--- config.mk ---
export PLATFORM = ihp-sg13g2
export DESIGN_NAME = ff_preset_ctrl
export DESIGN_NICKNAME = d
export VERILOG_FILES = /design/src/rtl/ff_preset_ctrl.sv
export SDC_FILE = /design/constraint.sdc
export NUM_CORES = 1
export LEC_CHECK = 0
export BUFFER_PORTS_ARGS = -buffer_cell sg13g2_buf_2
export CAP_MARGIN = 20
export CORE_UTILIZATION = 37
export CTS_CLUSTER_DIAMETER = 200
export DETAILED_ROUTE_END_ITERATION = 16
export PLACE_DENSITY_LB_ADDON = 0.1
export REMOVE_ABC_BUFFERS = 1
export SKIP_CTS_REPAIR_TIMING = 1
export SLEW_MARGIN = 10
export SYNTH_ARGS = -nofsm -noshare
export SYNTH_HDL_FRONTEND = slang
export SYNTH_SLANG_ARGS = --single-unit
--- constraint.sdc ---
create_clock -name clk -period 1 [get_ports clk]
set_clock_uncertainty 0.05 [all_clocks]
set_input_delay 0.15 -clock clk [delete_from_list [all_inputs] [get_ports clk]]
set_output_delay 0.15 -clock clk [all_outputs]
set_load 0.05 [all_outputs]
--- src/rtl/ff_preset_ctrl.sv ---
// rtl/ff_preset_ctrl.sv - async set/reset pulse generator that loads a flop bank pattern and checks readback
module ff_preset_ctrl #(
  parameter int WIDTH       = 8,
  parameter int PULSE_CYC   = 2,
  parameter int SYNC_STAGES = 2
) (
  input  logic             clk,
  input  logic             R,
  input  logic             req,
  input  logic [WIDTH-1:0] val,
  input  logic [WIDTH-1:0] q_chk,
  output logic [WIDTH-1:0] rn,
  output logic [WIDTH-1:0] sn,
  output logic             busy,
  output logic             done,
  output logic             err
);

  localparam int CMAX = (PULSE_CYC > SYNC_STAGES) ? PULSE_CYC : SYNC_STAGES;
  localparam int CW   = $clog2(CMAX) + 1;

  localparam logic [CW-1:0] P_LAST = CW'(PULSE_CYC - 1);
  localparam logic [CW-1:0] S_LAST = CW'(SYNC_STAGES - 1);

  localparam logic [2:0] RST_REL = 3'd0;
  localparam logic [2:0] IDLE    = 3'd1;
  localparam logic [2:0] ASSERT  = 3'd2;
  localparam logic [2:0] RELEASE = 3'd3;
  localparam logic [2:0] CHECK   = 3'd4;

  logic [2:0]       state;
  logic [CW-1:0]    cnt;
  logic [WIDTH-1:0] val_q;

  // rn/sn are always complementary or both high, so no bit ever sees R and S low together.
  always_ff @(posedge clk or negedge R) begin
    if (!R) begin
      state <= RST_REL;
      cnt   <= '0;
      val_q <= '0;
      rn    <= '0;
      sn    <= '1;
      busy  <= 1'b1;
      done  <= 1'b0;
      err   <= 1'b0;
    end else begin
      done <= 1'b0;
      case (state)
        RST_REL: begin
          rn <= '1;
          sn <= '1;
          if (cnt == S_LAST) begin
            state <= IDLE;
            cnt   <= '0;
            busy  <= 1'b0;
          end else begin
            cnt <= cnt + 1'b1;
          end
        end
        IDLE: begin
          busy <= 1'b0;
          rn   <= '1;
          sn   <= '1;
          if (req) begin
            val_q <= val;
            rn    <= val;
            sn    <= ~val;
            state <= ASSERT;
            cnt   <= '0;
            busy  <= 1'b1;
          end
        end
        ASSERT: begin
          if (cnt == P_LAST) begin
            rn    <= '1;
            sn    <= '1;
            state <= RELEASE;
            cnt   <= '0;
          end else begin
            cnt <= cnt + 1'b1;
          end
        end
        RELEASE: begin
          if (cnt == S_LAST) begin
            state <= CHECK;
            cnt   <= '0;
          end else begin
            cnt <= cnt + 1'b1;
          end
        end
        CHECK: begin
          err   <= (q_chk != val_q);
          done  <= 1'b1;
          busy  <= 1'b0;
          state <= IDLE;
          cnt   <= '0;
        end
        default: begin
          rn    <= '1;
          sn    <= '1;
          busy  <= 1'b1;
          state <= RST_REL;
          cnt   <= '0;
        end
      endcase
    end
  end

endmodule
* Yosys cells after proc, flatten, opt, wreduce, memory -nomap -nowiden
Cells that the tools add are included.
Word-level totals: register bits after elaboration 32, output and inout port bits 19
Operators by class: add/sub/neg operators 1, equal/unequal tests 10, multiplexer cells 17, bitwise gates (word level) 3, reduce and logical (&&, ||, !) cells 8
Operator list (number):
- $pmux W8 S3 | 2
- $mux W8 | 3
- $pmux W3 S5 | 1
- $mux W3 | 4
- $ne A2 B2 Y1 const B | 4
- $ne A8 B8 Y1 | 1
- $not A8 Y8 | 1
- $eq A3 B2 Y1 const B | 2
- $reduce_and A2 Y1 | 3
- $mux W2 | 2
- $pmux W1 S4 | 1
- $pmux W2 S2 | 1
- $reduce_and A4 Y1 | 1
- $reduce_or A2 Y1 | 2
- $eq A3 B1 Y1 const B | 1
- $eq A3 B3 Y1 const B | 1
- $logic_not A3 Y1 | 1
- $mux W1 | 3
- $reduce_or A3 Y1 | 1
- $add A2 B1 Y2 const B | 1
- $eq A2 B1 Y1 const B | 1
- $not A1 Y1 | 2

* Longest topological paths before layout
Gate-level depths: netlist (run 1).
word-level depth 4, gate-level depth with buffers 7

* Worst setup path after synthesis (run 1)
Ideal clock, no wire load.
kind register to register, from register state[0], to register val_q[5], library setup time 0.122 ns, arrival 0.887 ns, data required time 0.828 ns, setup slack -0.059 ns, cell stages (with the launch flop) 7, path buffers 2, period minus slack after synthesis 1.059 ns, cell sequence dfrbpq_1 -> buf_8 -> nor2b_2 -> nand2_2 -> nor2_2 -> buf_8 -> mux2_1
On the way: word-level cells in the longest chain between the ends 2
RTL lines:
- start: declaration | line 31 | logic [2:0] state;
- start signal: assignment | line 38 | state <= RST_REL;
- start signal: assignment | line 53 | state <= IDLE;
- start signal: assignment | line 68 | state <= ASSERT;
- $eq A3 B1 Y1 | line 48 | case (state)
- $reduce_and A2 Y1 (no source line)
- end signal: assignment | line 65 | val_q <= val;
- end: declaration | line 33 | logic [WIDTH-1:0] val_q;
No other way between the ends. A chain may end at the register's enable or synchronous reset.

* Worst setup path in the final report (run 1)
from register state[0], to register val_q[1]
Same word-level chain as after synthesis.

==> metrics.md, run 1 <==
| Metric | Value |
|---|---|
| Die Y | `120 um` |
| Antenna Diode Count | `0` |
| Cell count after placement | `192` |
| Compound-Gate Fraction of Synth Area | `0.119` |
| Worst-Skew Late Latency | `0.22 ns` |
| DP Area | `3100 um^2` |
| Antenna violations before repair | `0` |
| Largest net degree at the start of global routing | `9` |
| Fin nets | `225` |
| Final Cell Area | `3310 um^2` |
| CP endpoint kind | `flip-flop` |
| Critical path arrival | `1.02 ns` |
| Fmax | `1030 MHz` |
| DR WL/cell | `24.8 um` |
| Worst vdd ir | `7440 uV` |
| Maxcap violations | `0` |
| Final setup viols | `0` |
| Mean Syn Cell Area | `19.1 um^2` |
| Clock Power Share | `0.135` |
| Post-synthesis mux area share | `0.0546` |
| Sw Share | `0.286` |
| DRT iter0 DRCs | `46` |
| Reg clk slew, reported paths | `0.04 ns` |
| Root buffer cell | `buf_4` |
| Seq/Total Area, Yosys | `0.589` |
| Warnings from Yosys | `1` |
| # Taps | `0` |
| Synth area leaders | `dfrbpq_1 59%, inv_1 5.9%, mux2_1 5.5%` |
| Crit path kind | `flip-flop to flip-flop` |
| Simple-Gate Fraction of Synth Area | `0.0948` |
| Largest family of logic cells by synthesized area | `compound AO/OA/AOI/OAI gates` |
| Synth top area share | `0.589` |
| Pint | `3.32 mW` |
| Tcrit/Tclk final | `0.970` |
| Final Wtd Congestion | `0.501` |
| # IOs | `38` |
| Post-synthesis cell count | `139` |
| Yosys cell types | `24` |
| Synth Cell Area | `2660 um^2` |
| Critical path required time | `1.06 ns` |
| Final Hold Fails | `0` |
| Vias in the first global route | `1238` |
| Via density | `5.65` |
| Global-route wire length before repair | `7980 um` |
| Die area | `14300 um^2` |
| First-pass DRT Iterations | `4` |
| Pins Over Slew Limit | `0` |
| DP Wirelength | `4000 um` |
| CTS max path bufs | `2` |
| Top-count cell post-synth | `dfrbpq_1` |
| Power Dens Cells | `1410 nW/um^2` |
| Max-fanout violation count | `0` |
| Fin cells | `204` |
| Die W | `120 um` |
| Remaining antenna violation count | `0` |
| Cell Rows | `22` |
| CORE AREA | `7030 um^2` |
| Fin crit period | `0.970 ns` |
| Ratio of cells with drive above 1 in the final layout | `0.299` |
| Static Leakage | `249 nW` |
| Htree depth | `3` |
| Outcome | `complete, no violations` |
| Remaining DRCs | `0` |
| Initial Utilization | `0.379` |
| Seq cells post-synth | `32` |
| Syn-to-layout area delta | `24.4%` |
| Clock sink count | `32` |
| Post-synthesis xor/xnor area fraction | `0.0437` |
| Worst-margin pin slew | `0.229 ns` |
| Top FF cell, synth | `dfrbpq_1` |
| Sequential power share | `0.531` |
| Switch Pwr | `1.33 mW` |
| Crit Path Max Fanout | `8` |
| CTS tree | `done` |
| GRT Overall Usage | `0.0528` |
| Num CTS Buffers | `9` |
| Combinational share of power | `0.334` |
| GR Overflow Total | `0` |
| Final Util | `0.471` |
| Vias | `1153` |
| Crit start category | `flip-flop` |
| Top cells by count, synth | `32 x dfrbpq_1, 29 x inv_1, 11 x a21o_1` |
| Total wire length | `5070 um` |
| I/O Buffers | `37` |
| Hold/Removal Path Class | `primary input to flip-flop` |
| Yosys top cell by area | `dfrbpq_1` |
| Slew headroom | `0.909` |
| RSZ-0062 raised after global routing | `yes` |
layout by cell type (no fill, tap or decap), types with 3 or more instances in the layout:
cell | netlist | layout
buf_2 | 2 | 39
nor3_1 | 9 | 9
dfrbpq_1 | 32 | 29
nand2b_1 | 5 | 4
a21oi_1 | 4 | 4
inv_1 | 29 | 29
dfrbpq_2 | 0 | 3
xor2_1 | 8 | 8
a21o_1 | 11 | 11
o21ai_1 | 6 | 6
buf_1 | 2 | 19
buf_4 | 0 | 10
buf_8 | 3 | 4
a22oi_1 | 8 | 8
mux2_1 | 8 | 8
power groups by stage:
stage,Clock (mW),Sequential (mW),Combinational [mW]
floorplan,0,2.63,0.767
global placement,0,2.47,1.46
detailed placement,0,2.48,1.47
CTS,0.645,2.46,1.48
global route,0.702,2.51,1.70
finish,0.630,2.47,1.55
per-stage QoR:
| stage | TNS, ns | hold slack [ns] | power, mW | worst slack (ns) |
|---|---|---|---|---|
| global route | -0.295 | 0.0541 | 4.91 | -0.0412 |
| CTS | -0.0183 | 0.0632 | 4.58 | -0.00910 |
| detailed placement | -0.00156 | 0.227 | 3.95 | -0.00156 |
| global placement | 0 | 0.224 | 3.93 | 0.0439 |
| floorplan | -3.77 | 0.197 | 3.40 | -0.182 |
| finish | 0 | 0.0726 | 4.65 | 0.0303 |
kinds of logic (layout without fill, tap and decap cells):
family / count (synthesis) / after routing
buf+inv: 36 / 101
flops: 32 / 32
compound gates: 29 / 29
simple gates: 26 / 26
xor+xnor: 8 / 8
mux: 8 / 8
critical path: stages, from the launching register on:
cell and delay [ns]:
dfrbpq_2 0.21, nor2b_2 0.13, nand2_2 0.07, nor2_2 0.11, buf_8 0.12, mux2_1 0.16
routing by layer:
| layer | wire, um | GRT usage |
|---|---|---|
| Metal4 | 71 | 0 |
| Metal2 | 2660 | 0.132 |
| Metal5 | 0 | 0 |
| Metal3 | 2330 | 0.0844 |
state kept, by name, indices dropped and copies added, names as in the netlist:
register  flops
state         3
done          1
cnt           2
err           1
busy          1
rn            8
sn            8
val_q         8
path summary, 6_finish.rpt:
| path | startpoint | cells after the start | slack, ns | to |
|---|---|---|---|---|
| setup / recovery | state[0]$_DFFE_PN0P_ | 5 | 0.03 | val_q[1]$_DFFE_PN0P_ |
| hold / removal | val[6] | 2 | 0.07 | val_q[6]$_DFFE_PN0P_ |
| setup reg to reg | state[0]$_DFFE_PN0P_ | 5 | 0.03 | val_q[1]$_DFFE_PN0P_ |
| hold reg to reg | cnt[1]$_DFFE_PN0P_ | 1 | 0.24 | cnt[1]$_DFFE_PN0P_ |
| max in group asynchronous | R | 2 | 0.49 | rn[2]$_DFFE_PN0P_ |
| min in group asynchronous | R | 1 | 0.11 | sn[2]$_DFFE_PN1P_ |
final cells by class:
| type | count | area (um^2) |
|---|---|---|
| Multi-Input combinational cell | 71 | 847 |
| Fill cell | 426 | 3720 |
| Clock buffer | 9 | 131 |
| Timing Repair Buffer | 63 | 601 |
| Sequential cell | 32 | 1570 |
| Inverter | 29 | 158 |
No activity file was read; power rests on OpenSTA's default activity.
==> inputs of run 2 (changes only) <==
--- a/config.mk
+++ b/config.mk
@@ -10,6 +10,7 @@
 export CORE_UTILIZATION = 37
 export CTS_CLUSTER_DIAMETER = 200
 export DETAILED_ROUTE_END_ITERATION = 16
+export HOLD_SLACK_MARGIN = 0.08
 export PLACE_DENSITY_LB_ADDON = 0.1
 export REMOVE_ABC_BUFFERS = 1
 export SKIP_CTS_REPAIR_TIMING = 1
==> run 2 against run 1 <==
- power increased by 0.41%
- combinational power hardly changed
- clock-buffer cell count did not move
- via count is 2.7% higher
- utilization grew 1.9 points
- routed wire length increased by 0.34%
- clock power about the same
- critical path depth is the same
- worst hold slack improved by 0.038 ns
- cell area up 3.9%
- worst setup slack barely moved
- first-iteration DRC count shrank 2.2%
==> metrics.md, run 2 (synthesis gave the netlist of run 1 again) <==
| Metric | Value |
|---|---|
| Worst-Skew Late Latency | `0.22 ns` |
| Crit Path Max Fanout | `8` |
| Final setup viols | `0` |
| Vias | `1184` |
| Reg2reg path depth | `5` |
| Root buffer cell | `buf_4` |
| Cell count after placement | `192` |
| Num CTS Buffers | `9` |
| Die area | `14300 um^2` |
| Buffers and inverters on the worst path | `1` |
| Outcome | `complete, no violations` |
| Critical path's largest stage delay | `0.21 ns` |
| CP startpoint | `state[0]$_DFFE_PN0P_` |
| WL Metal2 | `2680 um` |
| Final Cell Area | `3440 um^2` |
| Antenna violations before repair | `0` |
| Crit-path cells | `nor2b_2 -> nand2_2 -> nor2_2 -> buf_8 -> mux2_1` |
| Final Wtd Congestion | `0.501` |
| Remaining DRCs | `0` |
| Most common cell after layout, fill and taps aside | `buf_2` |
| Clock sink count | `32` |
| Syn-to-layout area delta | `29.3%` |
| Largest regs | `rn (8), sn (8), val_q (8)` |
| Ratio of cells with drive above 1 in the final layout | `0.288` |
| First-pass DRT Iterations | `4` |
| Antenna Diode Count | `0` |
| GRT Overall Usage | `0.0528` |
| Global-route wire length before repair | `7980 um` |
| Worst vdd ir | `7440 uV` |
| Worst Slack Setup Final | `0.0303 ns` |
| DR WL Metal4 | `71 um` |
| Fin cells | `212` |
| Die Y | `120 um` |
| CP endpoint kind | `flip-flop` |
| RSZ-0062 raised after global routing | `yes` |
| Worst-margin pin slew | `0.229 ns` |
| Setup crit end | `val_q[1]$_DFFE_PN0P_` |
| Via density | `5.58` |
| Worst path depth | `5` |
| Metal3 wire len | `2330 um` |
| Reg-to-reg startpoint | `state[0]$_DFFE_PN0P_` |
| Cell Rows | `22` |
| Initial Utilization | `0.379` |
| Critical path arrival | `1.02 ns` |
| # Taps | `0` |
| Power Dens Cells | `1360 nW/um^2` |
| Fin crit period | `0.970 ns` |
| Setup_tns | `0 ns` |
| Most frequent cells in the layout | `39 x buf_2, 29 x inv_1, 29 x dfrbpq_1` |
| Total wire length | `5080 um` |
| Fmax | `1030 MHz` |
| Fin nets | `233` |
| Pre-CTS setup slack | `-0.00156 ns` |
| GR Overflow Total | `0` |
| R2R Setup Slk | `0.03 ns` |
| CORE AREA | `7030 um^2` |
| # IOs | `38` |
| Crit-path leading delay family | `simple AND/OR/NAND/NOR gates` |
| DP Area | `3100 um^2` |
| Max-fanout violation count | `0` |
| CP max-delay cell | `dfrbpq_2` |
| Hold/Removal Path Class | `primary input to asynchronous set/reset pin` |
| CTS tree | `done` |
| DP Wirelength | `4000 um` |
| Overall Power | `4.67 mW` |
| I/O Buffers | `37` |
| Final Hold Fails | `0` |
| Htree depth | `3` |
| DR WL/cell | `24.0 um` |
| Crit start category | `flip-flop` |
| Maxcap violations | `0` |
| CTS max path bufs | `2` |
| Pins Over Slew Limit | `0` |
| Crit path kind | `flip-flop to flip-flop` |
| Slew headroom | `0.909` |
| Largest net degree at the start of global routing | `9` |
| Reg clk slew, reported paths | `0.04 ns` |
| DRT iter0 DRCs | `45` |
| Tcrit/Tclk final | `0.970` |
| R2r endpoint | `val_q[1]$_DFFE_PN0P_` |
| Vias in the first global route | `1238` |
| Static Leakage | `244 nW` |
| Die W | `120 um` |
| Remaining antenna violation count | `0` |
| Critical path required time | `1.06 ns` |
[run 2: changes by cell type in the layout (fill, tap and decap cells not counted), sizes merged]
cell,before,now
dlygate4sd3,0,8
[run 2: worst reg2reg max path, stage by stage (launching register included)]
cell and delay (ns):
dfrbpq_2 0.21, nor2b_2 0.13, nand2_2 0.07, nor2_2 0.11, buf_8 0.12, mux2_1 0.16
[run 2: layout make-up]
type	instances	area [um^2]
flip-flops and latches	32	1570
repair buffers	71	731
inverters	29	158
clock buffers	9	131
multi-input cells	71	847
fillers	416	3590
[run 2: metrics by stage]
stage	utilization	hold slack, ns
2_1_floorplan	-	0.197
3_3_place_gp	0.441	0.224
3_5_place_dp	0.441	0.227
4_1_cts	0.459	0.0632
5_1_grt	0.490	0.104
6_report	0.490	0.111
[run 2: power breakdown]
group | internal, mW | switching (mW)
Clock | 0.328 | 0.302
Combinational | 0.704 | 0.866
Sequential | 2.30 | 0.165
Total | 3.34 | 1.33
[run 2: routing by layer]
metal / part of all wire / GRT usage
Metal5: 0 / 0
Metal4: 0.014 / 0
Metal3: 0.46 / 0.0844
Metal2: 0.53 / 0.132
[run 2: worst min path at each step]
stage	startpoint	endpoint	slack (ns)	cells after the start
2_1_floorplan	R	busy$_DFFE_PN1P_	0.20	0
3_3_place_gp	rn[1]$_DFFE_PN0P_	rn[1]$_DFFE_PN0P_	0.22	2
3_5_place_dp	cnt[1]$_DFFE_PN0P_	cnt[1]$_DFFE_PN0P_	0.23	1
4_1_cts	val[3]	val_q[3]$_DFFE_PN0P_	0.06	2
5_1_grt	req	cnt[0]$_DFFE_PN0P_	0.10	3
6_report	R	sn[2]$_DFFE_PN1P_	0.11	1
==> inputs of run 3 (changes only) <==
--- a/config.mk
+++ b/config.mk
@@ -10,6 +10,7 @@
 export CORE_UTILIZATION = 37
 export CTS_CLUSTER_DIAMETER = 200
 export DETAILED_ROUTE_END_ITERATION = 16
+export GPL_TIMING_DRIVEN = 0
 export HOLD_SLACK_MARGIN = 0.08
 export PLACE_DENSITY_LB_ADDON = 0.1
 export REMOVE_ABC_BUFFERS = 1
==> run 3 against run 2 <==
- the run now ends with negative setup slack unresolved
- register-to-register slack worse by 0.17 ns
- routed wire length up 7.0%
- non-clock buffer count up 7
- clock-buffer cell count unchanged
- largest cell class unchanged
- largest power group unchanged
==> metrics.md, run 3 (synthesis gave the netlist of run 1 again) <==
| Metric | Value |
|---|---|
| Final Hold Fails | `0` |
| DR WL Metal4 | `100 um` |
| R2R Setup Slk | `-0.14 ns` |
| Most frequent cells in the layout | `40 x buf_2, 30 x dfrbpq_1, 28 x inv_1` |
| WL Metal2 | `2940 um` |
| Crit-path cells | `buf_8 -> nor2b_2 -> nand2_2 -> buf_8 -> nor2_2 -> buf_8 -> buf_16 -> mux2_1` |
| Pins Over Slew Limit | `0` |
| Via density | `5.51` |
| Vias | `1207` |
| Vias in the first global route | `1213` |
| I/O Buffers | `37` |
| DR WL/cell | `24.8 um` |
| Crit Path Max Fanout | `8` |
| Maxcap violations | `0` |
| Fmax | `877 MHz` |
| Final setup viols | `23` |
| Static Leakage | `239 nW` |
| Area of the multi-input gates | `847 um^2` |
| Buffers and inverters on the worst path | `4` |
| Antenna Diode Count | `0` |
| Fin crit period | `1.14 ns` |
| Highest routed layer | `Metal4` |
| Worst-margin pin slew | `0.243 ns` |
| Cell Rows | `22` |
| Clock Power Share | `0.126` |
| Critical path arrival | `1.19 ns` |
| Hold/Removal Path Class | `primary input to flip-flop` |
| Htree depth | `3` |
| Total wire length | `5440 um` |
| Initial Utilization | `0.379` |
| Pint | `3.56 mW` |
| DP Wirelength | `3900 um` |
| Filler cells | `401` |
| Power Dens Cells | `1370 nW/um^2` |
| Sequential power share | `0.497` |
| CORE AREA | `7030 um^2` |
| Worst-Skew Late Latency | `0.22 ns` |
| HP Start | `val[4]` |
| Fin nets | `240` |
| Combinational share of power | `0.378` |
| Hold endpoint | `rn[4]$_DFFE_PN0P_` |
| Syn-to-layout area delta | `36.1%` |
| Switch Pwr | `1.40 mW` |
| Largest regs | `rn (8), sn (8), val_q (8)` |
| Pre-CTS setup slack | `-0.718 ns` |
| Die W | `120 um` |
| GR Overflow Total | `0` |
| Reg clk slew, reported paths | `0.04 ns` |
| Sw Share | `0.283` |
| Reg-to-reg startpoint | `state[0]$_DFFE_PN0P_` |
| Final Cell Area | `3620 um^2` |
| Critical path required time | `1.05 ns` |
| Reg2reg path depth | `8` |
| CTS max path bufs | `2` |
| Die area | `14300 um^2` |
| Die Y | `120 um` |
| Register area | `1570 um^2` |
| Ratio of cells with drive above 1 in the final layout | `0.315` |
| CP endpoint kind | `flip-flop` |
| Antenna violations before repair | `0` |
| Outcome | `complete, but fails checks` |
| Hold Path Stages | `3` |
| GRT Overall Usage | `0.0533` |
| # Taps | `0` |
| Critical path's largest stage delay | `0.20 ns` |
| DRT iter0 DRCs | `25` |
| Crit-path leading delay family | `buffers and inverters` |
| Worst Slack Setup Final | `-0.141 ns` |
| CTS tree | `done` |
| Failing checks | `negative setup slack` |
| Max-fanout violation count | `0` |
| Remaining antenna violation count | `0` |
| Worst vdd ir | `11400 uV` |
| WHS | `0.0792 ns` |
| Tcrit/Tclk final | `1.14` |
| Remaining DRCs | `0` |
| Metal3 wire len | `2390 um` |
| Setup_tns | `-1.99 ns` |
| Clock sink count | `32` |
| First-pass DRT Iterations | `4` |
| Overall Power | `4.97 mW` |
| R2r endpoint | `val_q[5]$_DFFE_PN0P_` |
| Crit start category | `flip-flop` |
| Top cell by count, worst path | `buf_8` |
| CP max-delay cell | `dfrbpq_2` |
| Final Wtd Congestion | `0.487` |
| Most common cell after layout, fill and taps aside | `buf_2` |
| Largest net degree at the start of global routing | `9` |
| Num CTS Buffers | `9` |
| Root buffer cell | `buf_4` |
| # IOs | `38` |
| DP Area | `2990 um^2` |
| Global-route wire length before repair | `8010 um` |
| RSZ-0062 raised after global routing | `yes` |
| Crit path kind | `flip-flop to flip-flop` |
| Slew headroom | `0.903` |
==> run 3: changes by cell type in the layout (fill, tap and decap cells not counted), moves of 2 or more <==
cell and delta:
buf_1 +2, buf_8 +4, dlygate4sd3_1 -2, buf_16 +2
==> run 3: metrics by stage <==
step,util,cells
final,0.515,219
after global routing,0.515,219
after CTS,0.445,192
after detailed placement,0.426,183
after global placement,0.412,169
after floorplan,-,132
==> run 3: how the worst max path moves through the flow <==
stage                               startpoint  cells after the start                   end
after floorplan           state[0]$_DFFE_PN0P_                      4  val_q[0]$_DFFE_PN0P_
after global placement    state[2]$_DFFE_PN0P_                      4     sn[0]$_DFFE_PN1P_
after detailed placement  state[2]$_DFFE_PN0P_                      8     sn[2]$_DFFE_PN1P_
after CTS                 state[2]$_DFFE_PN0P_                      8     sn[0]$_DFFE_PN1P_
after global routing      state[0]$_DFFE_PN0P_                      8  val_q[5]$_DFFE_PN0P_
final                     state[0]$_DFFE_PN0P_                      8  val_q[5]$_DFFE_PN0P_
==> run 3: final cells by class <==
class,count,area share
clock buffers,9,0.0361
repair buffers,78,0.251
flip-flops and latches,32,0.434
multi-input cells,71,0.234
inverters,29,0.0451
==> run 3: power by group through the flow <==
stage | clock network, mW | registers [mW] | logic, mW
3_5_place_dp | 0 | 2.47 | 1.39
4_1_cts | 0.638 | 2.46 | 1.39
2_1_floorplan | 0 | 2.63 | 0.767
5_1_grt | 0.691 | 2.50 | 2.01
3_3_place_gp | 0 | 2.50 | 1.26
6_report | 0.624 | 2.47 | 1.88
==> run 3: worst reg2reg max path, delay by kind of cell, from the launching register on <==
family                 cells  stage delay (ns)
buffers and inverters      4             0.35
DFF                        1             0.20
muxes                      1             0.15
and+or+nand+nor            3             0.28
==> run 3: metal layers <==
metal / up-vias / track usage
Metal1: 641 / -
Metal2: 552 / 0.133
Metal3: 14 / 0.0849
Metal4: 0 / 0.00133
Metal5: - / 0
